### src/rtl/alu_ctrl_pkg.sv
// ALU control codes shared between ALU_Control and the EX-stage execute unit,
// plus the execute unit's state encoding.
package alu_ctrl_pkg;

  localparam logic [3:0] ALU_AND  = 4'b0000;
  localparam logic [3:0] ALU_XOR  = 4'b0001;
  localparam logic [3:0] ALU_SLL  = 4'b0010;
  localparam logic [3:0] ALU_ADD  = 4'b0011;
  localparam logic [3:0] ALU_SUB  = 4'b0100;
  localparam logic [3:0] ALU_MUL  = 4'b0101;
  localparam logic [3:0] ALU_ADDI = 4'b0110;
  localparam logic [3:0] ALU_SRAI = 4'b0111;
  localparam logic [3:0] ALU_LW   = 4'b1000;
  localparam logic [3:0] ALU_BEQ  = 4'b1001;

  localparam logic ST_IDLE = 1'b0;
  localparam logic ST_MUL  = 1'b1;

  function automatic logic is_legal_op(input logic [3:0] op);
    return op <= ALU_BEQ;
  endfunction

endpackage

### src/rtl/seq_multiplier.sv
// Iterative shift-add multiplier: one partial product per clock, WIDTH clocks per
// product. done_o is asserted during the final iteration, with result_o = acc_next.
module seq_multiplier
  import alu_ctrl_pkg::*;
#(
  parameter int WIDTH = 32
) (
  input  logic             clk,
  input  logic             rst,
  input  logic             start,
  input  logic             flush,
  input  logic [WIDTH-1:0] a,
  input  logic [WIDTH-1:0] b,
  output logic             done_o,
  output logic [WIDTH-1:0] result_o
);

  localparam int CNT_W = $clog2(WIDTH);

  logic             busy;
  logic [CNT_W-1:0] count;
  logic [WIDTH-1:0] multiplicand;
  logic [WIDTH-1:0] multiplier;
  logic [WIDTH-1:0] acc;
  logic [WIDTH-1:0] acc_next;

  always_comb begin
    acc_next = acc;
    if (multiplier[0]) acc_next = acc + multiplicand;
  end

  assign done_o   = busy & (count == CNT_W'(WIDTH - 1));
  assign result_o = acc_next;

  always_ff @(posedge clk or posedge rst) begin
    if (rst) begin
      busy         <= 1'b0;
      count        <= '0;
      multiplicand <= '0;
      multiplier   <= '0;
      acc          <= '0;
    end else if (start) begin
      busy         <= 1'b1;
      count        <= '0;
      multiplicand <= a;
      multiplier   <= b;
      acc          <= '0;
    end else if (busy) begin
      if (flush) begin
        busy  <= 1'b0;
        count <= '0;
      end else begin
        acc          <= acc_next;
        multiplicand <= multiplicand << 1;
        multiplier   <= multiplier >> 1;
        count        <= count + CNT_W'(1);
        if (done_o) busy <= 1'b0;
      end
    end
  end

endmodule

### src/rtl/alu_exec_unit.sv
// EX-stage execute unit: single-cycle ALU ops registered in one cycle, multiply
// handed to seq_multiplier while the pipeline is stalled.
module alu_exec_unit
  import alu_ctrl_pkg::*;
#(
  parameter int WIDTH = 32
) (
  input  logic             clk_i,
  input  logic             rst_i,
  input  logic             valid_i,
  input  logic [3:0]       ALUCtrl_i,
  input  logic [WIDTH-1:0] data1_i,
  input  logic [WIDTH-1:0] data2_i,
  input  logic             flush_i,
  output logic             ready_o,
  output logic             stall_o,
  output logic             valid_o,
  output logic [WIDTH-1:0] data_o,
  output logic             zero_o,
  output logic             illegal_o
);

  localparam int SHAMT_W = $clog2(WIDTH);

  logic               state;
  logic               accept;
  logic               is_mul;
  logic [SHAMT_W-1:0] shamt;
  logic [WIDTH-1:0]   alu_result;
  logic               alu_illegal;
  logic               mul_done;
  logic [WIDTH-1:0]   mul_result;

  assign ready_o = (state == ST_IDLE);
  assign stall_o = (state == ST_MUL);
  assign accept  = valid_i & ready_o & ~flush_i;
  assign is_mul  = (ALUCtrl_i == ALU_MUL);
  assign shamt   = data2_i[SHAMT_W-1:0];

  always_comb begin
    alu_result  = '0;
    alu_illegal = ~is_legal_op(ALUCtrl_i);
    case (ALUCtrl_i)
      ALU_AND:                    alu_result = data1_i & data2_i;
      ALU_XOR:                    alu_result = data1_i ^ data2_i;
      ALU_SLL:                    alu_result = data1_i << shamt;
      ALU_ADD, ALU_ADDI, ALU_LW:  alu_result = data1_i + data2_i;
      ALU_SUB, ALU_BEQ:           alu_result = data1_i - data2_i;
      ALU_SRAI:                   alu_result = WIDTH'($signed(data1_i) >>> shamt);
      default:                    alu_result = '0;
    endcase
  end

  seq_multiplier #(.WIDTH(WIDTH)) u_mul (
    .clk      (clk_i),
    .rst      (rst_i),
    .start    (accept & is_mul),
    .flush    (flush_i),
    .a        (data1_i),
    .b        (data2_i),
    .done_o   (mul_done),
    .result_o (mul_result)
  );

  // A flush during MUL drops the product and leaves data_o/zero_o untouched.
  always_ff @(posedge clk_i or posedge rst_i) begin
    if (rst_i) begin
      state     <= ST_IDLE;
      valid_o   <= 1'b0;
      data_o    <= '0;
      zero_o    <= 1'b0;
      illegal_o <= 1'b0;
    end else begin
      valid_o   <= 1'b0;
      illegal_o <= 1'b0;
      case (state)
        ST_IDLE: begin
          if (accept) begin
            if (is_mul) begin
              state <= ST_MUL;
            end else begin
              data_o    <= alu_result;
              zero_o    <= (alu_result == '0);
              illegal_o <= alu_illegal;
              valid_o   <= 1'b1;
            end
          end
        end
        default: begin
          if (flush_i) begin
            state <= ST_IDLE;
          end else if (mul_done) begin
            data_o  <= mul_result;
            zero_o  <= (mul_result == '0);
            valid_o <= 1'b1;
            state   <= ST_IDLE;
          end
        end
      endcase
    end
  end

endmodule

### config.mk
export PLATFORM = asap7
export DESIGN_NAME = alu_exec_unit
export DESIGN_NICKNAME = d
export VERILOG_FILES = /design/src/rtl/alu_ctrl_pkg.sv /design/src/rtl/seq_multiplier.sv /design/src/rtl/alu_exec_unit.sv
export SDC_FILE = /design/constraint.sdc
export NUM_CORES = 1
export LEC_CHECK = 0
export ABC_CLOCK_PERIOD_IN_PS = 1630
export BUFFER_PORTS_ARGS = -buffer_cell BUFx2_ASAP7_75t_R
export CAP_MARGIN = 20
export CORE_MARGIN = 1
export CORE_UTILIZATION = 58
export CORNER = TC
export CTS_CLUSTER_DIAMETER = 8
export DETAILED_ROUTE_END_ITERATION = 10
export PLACE_DENSITY_LB_ADDON = 0.3
export SYNTH_ARGS = -nofsm -noshare
export SYNTH_HDL_FRONTEND = slang
export SYNTH_SLANG_ARGS = --single-unit
### constraint.sdc
# times in ps, capacitances in fF
create_clock -name clk_i -period 1630 [get_ports clk_i]
set_input_delay 163 -clock clk_i [delete_from_list [all_inputs] [get_ports clk_i]]
set_output_delay 163 -clock clk_i [all_outputs]
set_load 10 [all_outputs]
==> run_results.csv, run 1 <==
group,metric,value,unit
synth,yosysWarnings,1,
timing,final.setup.tns,0,ps
clock_network,cts_resized,0,
synth,synth.yosys.seq_area_share,0.174,
timing,period_minus_slack,955,ps
worst_setup_path,crit_required,1686,ps
drt,initialDrtViolationCount,897,
floorplanning,die_x,24.7,um
drt,vias_per_cell,9.55,
global_route,globalRouteTotalUtil,0.164,
power,p_per_area,2480,nW/um2
timing,finClkSkew,11.7,ps
worst_setup_path,reg2reg_to,"zero_o",
synth,synth_most_common_cell,"AO21x1",
floorplanning,fp.dieH,24.7,um
clock_network,htree_levels,4,
clock_network,cts_buffers,17,
power,ir_worst_vdd,1.28,mV
synth,syn_area_per_cell,0.118,um2
synth,ys_seq_elements,138,
place,dp_hpwl,6440,um
place,portBuffers,108,
place,place_area,303,um2
floorplanning,die_area,612,um2
synth,yosys-top-cells-area,"DFFASRHQNx1 (17%), OA211x2 (7.8%), AO21x1 (6.8%)",
drt,ant_nets,0,
global_route,overflow,0,
place,routabilityCongestion,0.691,
cells_and_area,layout-drive-gt1-share,0.384,
hold_path,hp-start,"data_o[11]",
worst_setup_path,critical_path_class,"in2reg",
timing,maxSlewHeadroom,0.0768,
floorplanning,initial_utilization,0.591,
synth,synthArstFlopShare,1.00,
cells_and_area,areaGrowthSynthToFinish,3.68,%
power,p_leak,247,nW
cells_and_area,n_antenna_cell,0,
floorplanning,rows,83,
clock_network,clockRootBuffer,"BUFx8",
timing,setup_violations,0,
clock_network,clock-sinks,138,
worst_setup_path,max_stage_delay,116,ps
drt,m4_length,1490,um
drt,m2_length,2690,um
drt,post_drt_wl_per_cell,3.09,um
clock_network,cts.path.max_buffers,2,
worst_setup_path,worst-path-buf-inv,4,
clock_network,ctsHoldBuffers,0,
clock_network,post-cts-setup-buffers,0,
hold_path,holdPathEnd,"data_o[11]",
synth,syn_area,300,um2
synth,synth.distinct_cells,46,
drt,drc,0,
worst_setup_path,cp_cell_sequence,"BUFx2 -> BUFx3 -> INVx1 -> OR4x1 -> BUFx3 -> NAND2x1 -> OA211x2 -> OA33x2 -> AO32x1 -> AO32x1 -> XNOR2x2 -> AOI21x1 -> AND5x1 -> AND5x1 -> AND5x1 -> AO31x2",
worst_setup_path,rr_startpoint,"u_mul.multiplicand[1]",
global_route,grt_pass1_vias,22600,
worst_setup_path,critPathArrivalTime,1011,ps
floorplanning,core-area,508,um2
drt,m3WireLength,4110,um
worst_setup_path,cp-startpoint,"ALUCtrl_i[0]",
drt,first_pass_iters,4,
hold_path,hold_depth,1,
synth,netlist.area_leader.share,0.174,
global_route,grt_max_degree,136,
floorplanning,io_pins,109,
clock_network,clkTransAtPathRegs,13,ps
clock_network,clk_latency,87,ps
worst_setup_path,reg2reg_depth,15,
worst_setup_path,path_delay_family,"simple AND/OR/NAND/NOR gates",
worst_setup_path,cp_max_fo,45,
timing,rsz0062_at_grt,"no",
worst_setup_path,crit_top_cell,"AND5x1",
synth,synthFlopType,"DFFASRHQNx1",
drt,highest_layer,"M6",
timing,worst_slew_pin_slew,295,ps
cells_and_area,fin_nets,2671,
synth,yosys.area.top_type,"DFFASRHQNx1",
worst_setup_path,end_kind,"flip-flop",
drt,wl,8590,um
drt,vias,26500,
worst_setup_path,regToRegSetupSlack,981,ps
run_status,outcome,"finished clean",
run,max_cap_viol_count,0,
worst_setup_path,cpMaxStageDelayCell,"NAND2x1",
synth,synth_commonest_cells,"AO21x1 (235), BUFx2 (223), OA211x2 (201)",
timing,slew_violations,0,
cells_and_area,stdcell_area,311,um2
timing,min_period_over_period,0.586,
hold_path,hp-class,"reg2reg",
timing,hold_viol_final,0,
synth,synthCells,2547,
timing,fmax,1050,MHz
global_route,grt_pass1_wl,12700,um
clock_network,cts_tree,"done",
worst_setup_path,startpoint_type,"input port",
-- flip-flops by register name (all words and copies together) (netlist names) --
| signal | flops |
|---|---|
| u_mul.multiplicand | 32 |
| data_o | 32 |
| u_mul.acc | 32 |
| valid_o | 1 |
| u_mul.count | 5 |
| stall_o | 1 |
| u_mul.busy | 1 |
| illegal_o | 1 |
| u_mul.multiplier | 32 |
| zero_o | 1 |
-- final cells by class --
cell class              count  area (um2)
clock inverters            12        1.91
multi-input cells        1988         222
repair buffers            131        10.1
clock buffers              20        5.86
flip-flops and latches    138        52.3
inverters                 183        8.08
tie cells                 138        6.04
fillers                  2706         197
well taps                 166        4.84
-- power breakdown --
part | switching (mW) | total [mW] | leakage [nW] | internal, mW
Combinational | 0.254 | 0.496 | 211 | 0.242
Sequential | 0.0294 | 0.141 | 25.3 | 0.112
Clock | 0.0539 | 0.135 | 10.8 | 0.0807
Total | 0.337 | 0.772 | 247 | 0.434
-- stage by stage --
stage / cells / setup slack [ps] / power [mW] / hold WS (ps) / utilization
CTS: 2776 / 731 / 0.767 / 56.6 / 0.612
floorplan: 2684 / 833 / 0.581 / 54.8 / -
finish: 2776 / 675 / 0.772 / 56.0 / 0.612
global placement: 2744 / 667 / 0.625 / 56.4 / 0.597
detailed placement: 2744 / 653 / 0.631 / 57.0 / 0.597
global route: 2776 / 691 / 0.795 / 57.2 / 0.612
-- cell usage in the layout (no fill, tap or decap), types with 44 or more instances in the layout --
| master | Yosys | routed |
|---|---|---|
| AO21x1 | 235 | 234 |
| OA211x2 | 201 | 201 |
| INVx1 | 182 | 180 |
| NAND2x1 | 162 | 162 |
| OA21x2 | 146 | 146 |
| AND2x2 | 143 | 143 |
| DFFASRHQNx1 | 138 | 138 |
| TIEHIx1 | 1 | 138 |
| OR3x1 | 115 | 115 |
| AOI21x1 | 112 | 112 |
| BUFx2 | 223 | 107 |
| NOR2x1 | 99 | 99 |
| XNOR2x2 | 98 | 98 |
| OR2x2 | 72 | 72 |
| AND3x1 | 70 | 70 |
| OR4x1 | 57 | 57 |
| XOR2x2 | 52 | 52 |
| OAI21x1 | 46 | 46 |
| AO32x1 | 44 | 44 |
-- cells by family (layout without fill, tap and decap cells) --
kind of cell / Yosys count / in the layout / synth area share
flops: 138 / 138 / 0.174
buf+inv: 420 / 346 / 0.0857
xor+xnor: 154 / 154 / 0.0825
other cells: 1 / 138 / 0.000146
simple gates: 827 / 827 / 0.257
compound gates: 964 / 964 / 0.381
fa+ha+maj: 43 / 43 / 0.0193
-- per-layer routing --
metal	global-route usage	vias up
M1	-	9259
M2	0.376	14400
M3	0.325	2556
M4	0.0621	251
M5	0.0389	9
M6	0	0
M7	0	-
-- worst max-delay path by stage --
| stage | end | slack [ps] | depth (start not counted) |
|---|---|---|---|
| 2_1_floorplan | zero_o | 833 | 19 |
| 3_3_place_gp | zero_o | 667 | 16 |
| 3_5_place_dp | zero_o | 653 | 16 |
| 4_1_cts | zero_o | 731 | 16 |
| 5_1_grt | zero_o | 691 | 16 |
| 6_report | zero_o | 675 | 16 |
Power figures use the tool's default switching activity.
==> run 2, diff against run 1 <==
Settings changed: ABC_CLOCK_PERIOD_IN_PS 1630 to 910.
Clock period 1630 ps to 910 ps, I/O delays scaled along.
==> run 2 against run 1 <==
The run now ends with max-slew violations unresolved. Routed wire length increased by 0.90%. Total power rose by 79%. Critical path depth is 1 lower. Clock skew is 0.20 ps higher. Combinational power grew 80%.
==> run_results.csv, run 2 (synthesized netlist as in run 1, its figures left out) <==
group,metric,value,unit
cells_and_area,regArea,52.3,um2
timing,rsz0062_at_grt,"no",
drt,first_pass_iters,4,
floorplanning,rows,83,
worst_setup_path,reg2reg_depth,15,
clock_network,clockRootBuffer,"BUFx8",
timing,slew_violations,79,
timing,maxSlewHeadroom,-0.348,
power,swShare,0.440,
clock_network,post-cts-setup-buffers,0,
global_route,grt_pass1_vias,22700,
floorplanning,initial_utilization,0.591,
floorplanning,io_pins,109,
power,p_leak,248,nW
cells_and_area,fin_nets,2681,
clock_network,cts_tree,"done",
place,dp_hpwl,6600,um
worst_setup_path,regToRegSetupSlack,260,ps
clock_network,cts_resized,0,
worst_setup_path,critical_path_class,"in2reg",
clock_network,ctsHoldBuffers,0,
worst_setup_path,cp_max_fo,131,
power,p_per_area,4440,nW/um2
drt,drc,0,
worst_setup_path,end_kind,"flip-flop",
clock_network,clock-sinks,138,
timing,fmax,1320,MHz
power,p_int,0.775,mW
timing,final.setup.tns,0,ps
cells_and_area,n_antenna_cell,0,
drt,vias,26500,
drt,ant_nets,0,
worst_setup_path,cpMaxStageDelayCell,"NAND2x1",
power,ir_worst_vdd,1.76,mV
worst_setup_path,critPathArrivalTime,814,ps
cells_and_area,areaGrowthSynthToFinish,3.98,%
place,portBuffers,108,
run_status,violations,"max-slew violations",
worst_setup_path,rr_startpoint,"u_mul.multiplicand[1]",
global_route,grt_max_degree,132,
timing,setup_violations,0,
worst_setup_path,reg2reg_to,"zero_o",
timing,layout_setup_ws,154,ps
timing,hold_viol_final,0,
cells_and_area,multi_input_area,222,um2
timing,min_period_over_period,0.831,
power,clock_power_share,0.173,
clock_network,cts_buffers,17,
drt,m4_length,1520,um
worst_setup_path,crit_required,968,ps
cells_and_area,nFillCells,2737,
floorplanning,core-area,508,um2
timing,worst_slew_pin_slew,431,ps
drt,vias_per_cell,9.50,
place,post-place-ws,154,ps
run_status,outcome,"finished, violations left",
timing,finClkSkew,11.9,ps
hold_path,hp-class,"in2async",
timing,period_minus_slack,756,ps
cells_and_area,final_common_cell,"AO21x1",
drt,post_drt_wl_per_cell,3.11,um
worst_setup_path,max_stage_delay,116,ps
floorplanning,fp.dieH,24.7,um
clock_network,htree_levels,4,
global_route,overflow,0,
place,routabilityCongestion,0.700,
floorplanning,die_area,612,um2
worst_setup_path,cp_cell_sequence,"BUFx3 -> BUFx6f -> NAND2x1 -> OA211x2 -> OR3x1 -> AND3x1 -> AO21x1 -> OA21x2 -> OA211x2 -> AND5x1 -> AND5x1 -> AND5x1 -> AND5x1 -> AND5x1 -> AO31x2",
global_route,grt_pass1_wl,12800,um
drt,highest_layer,"M7",
power,p_seq_frac,0.183,
drt,m2_length,2670,um
cells_and_area,mostFrequentLayoutCells,"AO21x1 (234), OA211x2 (201), INVx1 (180)",
floorplanning,die_x,24.7,um
global_route,globalRouteTotalUtil,0.166,
cells_and_area,layout-drive-gt1-share,0.387,
power,power_switching,0.609,mW
clock_network,clkTransAtPathRegs,14,ps
power,p_comb_frac,0.644,
clock_network,clk_latency,88,ps
drt,m3WireLength,4140,um
worst_setup_path,startpoint_type,"input port",
drt,initialDrtViolationCount,835,
worst_setup_path,crit_top_cell,"AND5x1",
run,max_cap_viol_count,0,
drt,wl,8670,um
clock_network,cts.path.max_buffers,2,
## run 2: routing by layer
layer  track usage  vias up
M1               -     9280
M2           0.373    14400
M3           0.329     2571
M4          0.0644      231
M5          0.0427       20
M6        0.000101        2
M7         0.00173        -
## run 2: power groups by stage
stage,Clock [mW],Combinational (mW),Sequential (mW)
after CTS,0.241,0.881,0.252
after global placement,0,0.868,0.254
after detailed placement,0,0.878,0.255
after floorplan,0,0.811,0.230
after global routing,0.248,0.918,0.256
final,0.239,0.892,0.253
## run 2: final cells by class
type	instances	area share
well taps	166	0.0155
flip-flops and latches	138	0.168
inverters	183	0.0259
clock inverters	13	0.00626
clock buffers	19	0.0182
repair buffers	141	0.0356
multi-input cells	1988	0.712
tie cells	138	0.0193
## run 2: worst max-delay path by stage
stage	from	cells after the start	slack, ps	endpoint
detailed placement	ALUCtrl_i[0]	14	154	zero_o
finish	data2_i[0]	15	154	zero_o
global placement	ALUCtrl_i[0]	14	161	zero_o
floorplan	data2_i[0]	19	185	zero_o
global route	ALUCtrl_i[0]	15	206	zero_o
CTS	ALUCtrl_i[0]	15	232	zero_o
## run 2: worst max-delay path: cells and delay by family
kind	cells	cell delay [ps]
and+or+nand+nor	8	384
buffers and inverters	2	58
AOI/OAI and AO/OA	5	147
## run 2: stage by stage
| stage | instances | hold slack (ps) | cell area, um2 | util | total power, mW |
|---|---|---|---|---|---|
| 2_1_floorplan | 2684 | 54.8 | 306 | - | 1.04 |
| 3_3_place_gp | 2754 | 56.6 | 304 | 0.599 | 1.12 |
| 3_5_place_dp | 2754 | 56.9 | 304 | 0.599 | 1.13 |
| 4_1_cts | 2786 | 27.9 | 312 | 0.614 | 1.37 |
| 5_1_grt | 2786 | 18.4 | 312 | 0.614 | 1.42 |
| 6_report | 2786 | 18.8 | 312 | 0.614 | 1.38 |
==> run 3, diff against run 2 <==
Settings changed: ABC_CLOCK_PERIOD_IN_PS 910 to 752.
Clock period 910 ps to 752 ps, I/O delays scaled along.
==> run 3 against run 2 <==
The run now ends clean. Total power is 21% higher. Non-clock buffer count up 10. Critical path depth did not move. Via count grew 0.16%.
==> run_results.csv, run 3 (synthesized netlist as in run 1, its figures left out) <==
group,metric,value,unit
timing,whs,7.60,ps
floorplanning,io_pins,109,
worst_setup_path,crit_top_cell,"OR5x1",
cells_and_area,nFillCells,2750,
cells_and_area,final_common_cell,"AO21x1",
global_route,grt_max_degree,85,
clock_network,htree_levels,4,
timing,worst_slew_pin_slew,222,ps
timing,slew_violations,0,
global_route,grt_pass1_vias,22900,
clock_network,clk_latency,101,ps
place,portBuffers,108,
drt,vias_per_cell,9.48,
floorplanning,die_x,24.7,um
worst_setup_path,critical_path_class,"reg2reg",
clock_network,cts_buffers,17,
drt,vias,26500,
timing,setup_violations,0,
clock_network,cts_resized,0,
floorplanning,fp.dieH,24.7,um
drt,ant_nets,0,
worst_setup_path,path_delay_family,"simple AND/OR/NAND/NOR gates",
timing,fmax,1590,MHz
floorplanning,initial_utilization,0.591,
worst_setup_path,cp_cell_sequence,"INVx1 -> FAx1 -> MAJx2 -> MAJx2 -> OA221x2 -> XOR2x2 -> AND2x2 -> XNOR2x2 -> OR5x1 -> OR5x1 -> OR5x1 -> OR5x1 -> OA31x2 -> AOI21x1 -> AO31x2",
drt,m4_length,1490,um
drt,drc,0,
global_route,grt_pass1_wl,12900,um
floorplanning,core-area,508,um2
drt,m3WireLength,4160,um
timing,hold_viol_final,0,
global_route,globalRouteTotalUtil,0.166,
worst_setup_path,crit_required,827,ps
worst_setup_path,worst-path-buf-inv,1,
cells_and_area,mostFrequentLayoutCells,"AO21x1 (234), OA211x2 (201), INVx1 (180)",
drt,wl,8680,um
clock_network,clock-sinks,138,
clock_network,clockRootBuffer,"BUFx8",
worst_setup_path,startpoint_type,"flip-flop",
power,p_leak,251,nW
cells_and_area,multi_input_area,222,um2
worst_setup_path,rr_startpoint,"u_mul.multiplicand[1]",
worst_setup_path,cpMaxStageDelayCell,"DFFASRHQNx1",
hold_path,hp-start,"data2_i[31]",
cells_and_area,areaGrowthSynthToFinish,4.28,%
floorplanning,rows,83,
drt,first_pass_iters,4,
clock_network,cts.path.max_buffers,2,
timing,finClkSkew,29.8,ps
power,p_per_area,5370,nW/um2
run_status,outcome,"finished clean",
cells_and_area,regArea,52.3,um2
worst_setup_path,critical_path_cell_count,15,
worst_setup_path,max_stage_delay,75,ps
cells_and_area,fin_nets,2691,
clock_network,ctsHoldBuffers,0,
cells_and_area,n_antenna_cell,0,
worst_setup_path,cp_max_fo,5,
hold_path,hp-class,"in2reg",
place,routabilityCongestion,0.728,
global_route,overflow,0,
clock_network,clkTransAtPathRegs,14,ps
hold_path,holdPathEnd,"u_mul.multiplier[31]",
clock_network,post-cts-setup-buffers,0,
floorplanning,die_area,612,um2
power,ir_worst_vdd,2.52,mV
cells_and_area,layout-drive-gt1-share,0.389,
hold_path,hold_depth,2,
drt,initialDrtViolationCount,792,
drt,post_drt_wl_per_cell,3.10,um
timing,period_minus_slack,629,ps
place,dp_hpwl,6680,um
worst_setup_path,end_kind,"flip-flop",
run,max_cap_viol_count,0,
worst_setup_path,reg2reg_to,"zero_o",
timing,final.setup.tns,0,ps
worst_setup_path,critPathArrivalTime,704,ps
timing,maxSlewHeadroom,0.307,
timing,min_period_over_period,0.836,
drt,m2_length,2650,um
clock_network,cts_tree,"done",
worst_setup_path,reg2reg_depth,15,
timing,rsz0062_at_grt,"no",
worst_setup_path,regToRegSetupSlack,123,ps
## run 3: cell type report
cell class | instances | area share
flip-flops and latches | 138 | 0.167
multi-input cells | 1988 | 0.710
well taps | 166 | 0.0155
inverters | 183 | 0.0258
clock inverters | 7 | 0.00205
repair buffers | 151 | 0.0396
clock buffers | 25 | 0.0211
tie cells | 138 | 0.0193
## run 3: how the worst max path moves through the flow
stage,from,end,slack [ps]
after floorplan,data2_i[0],zero_o,43
after global placement,data2_i[7],zero_o,88
after detailed placement,data2_i[7],zero_o,85
after CTS,u_mul.multiplicand[1],zero_o,112
after global routing,u_mul.multiplicand[1],zero_o,110
final,u_mul.multiplicand[1],zero_o,123
## run 3: worst reg2reg max path, delay by kind of cell, from the launching register on
| kind | cells | stage delay [ps] |
|---|---|---|
| AO/OA/AOI/OAI | 4 | 120 |
| XOR/XNOR | 2 | 74 |
| adder cells (fa/ha/maj) | 3 | 104 |
| buffers and inverters | 1 | 26 |
| flip-flops | 1 | 75 |
| AND/OR/NAND/NOR | 5 | 222 |
## run 3: where the power goes
part | leakage (nW) | internal [mW] | switching (mW)
sequential | 25.3 | 0.242 | 0.0646
clock | 11.0 | 0.189 | 0.109
combinational | 215 | 0.526 | 0.551
total | 251 | 0.957 | 0.725
## run 3: through the flow
step | cells | power (mW) | instance area, um2 | setup slack, ps | utilization
final | 2796 | 1.68 | 313 | 123 | 0.616
after global routing | 2796 | 1.73 | 313 | 110 | 0.616
after CTS | 2796 | 1.67 | 313 | 112 | 0.616
after detailed placement | 2764 | 1.37 | 306 | 84.7 | 0.602
after global placement | 2764 | 1.36 | 306 | 87.7 | 0.602
after floorplan | 2684 | 1.26 | 306 | 43.0 | -
## run 3: metal layers
layer / share of wire / GRT usage / up-vias
M7: 0.0018 / 0.00274 / -
M6: 0.00092 / 0 / 4
M5: 0.040 / 0.0470 / 15
M4: 0.17 / 0.0628 / 297
M3: 0.48 / 0.331 / 2548
M2: 0.31 / 0.372 / 14400
M1: - / - / 9295
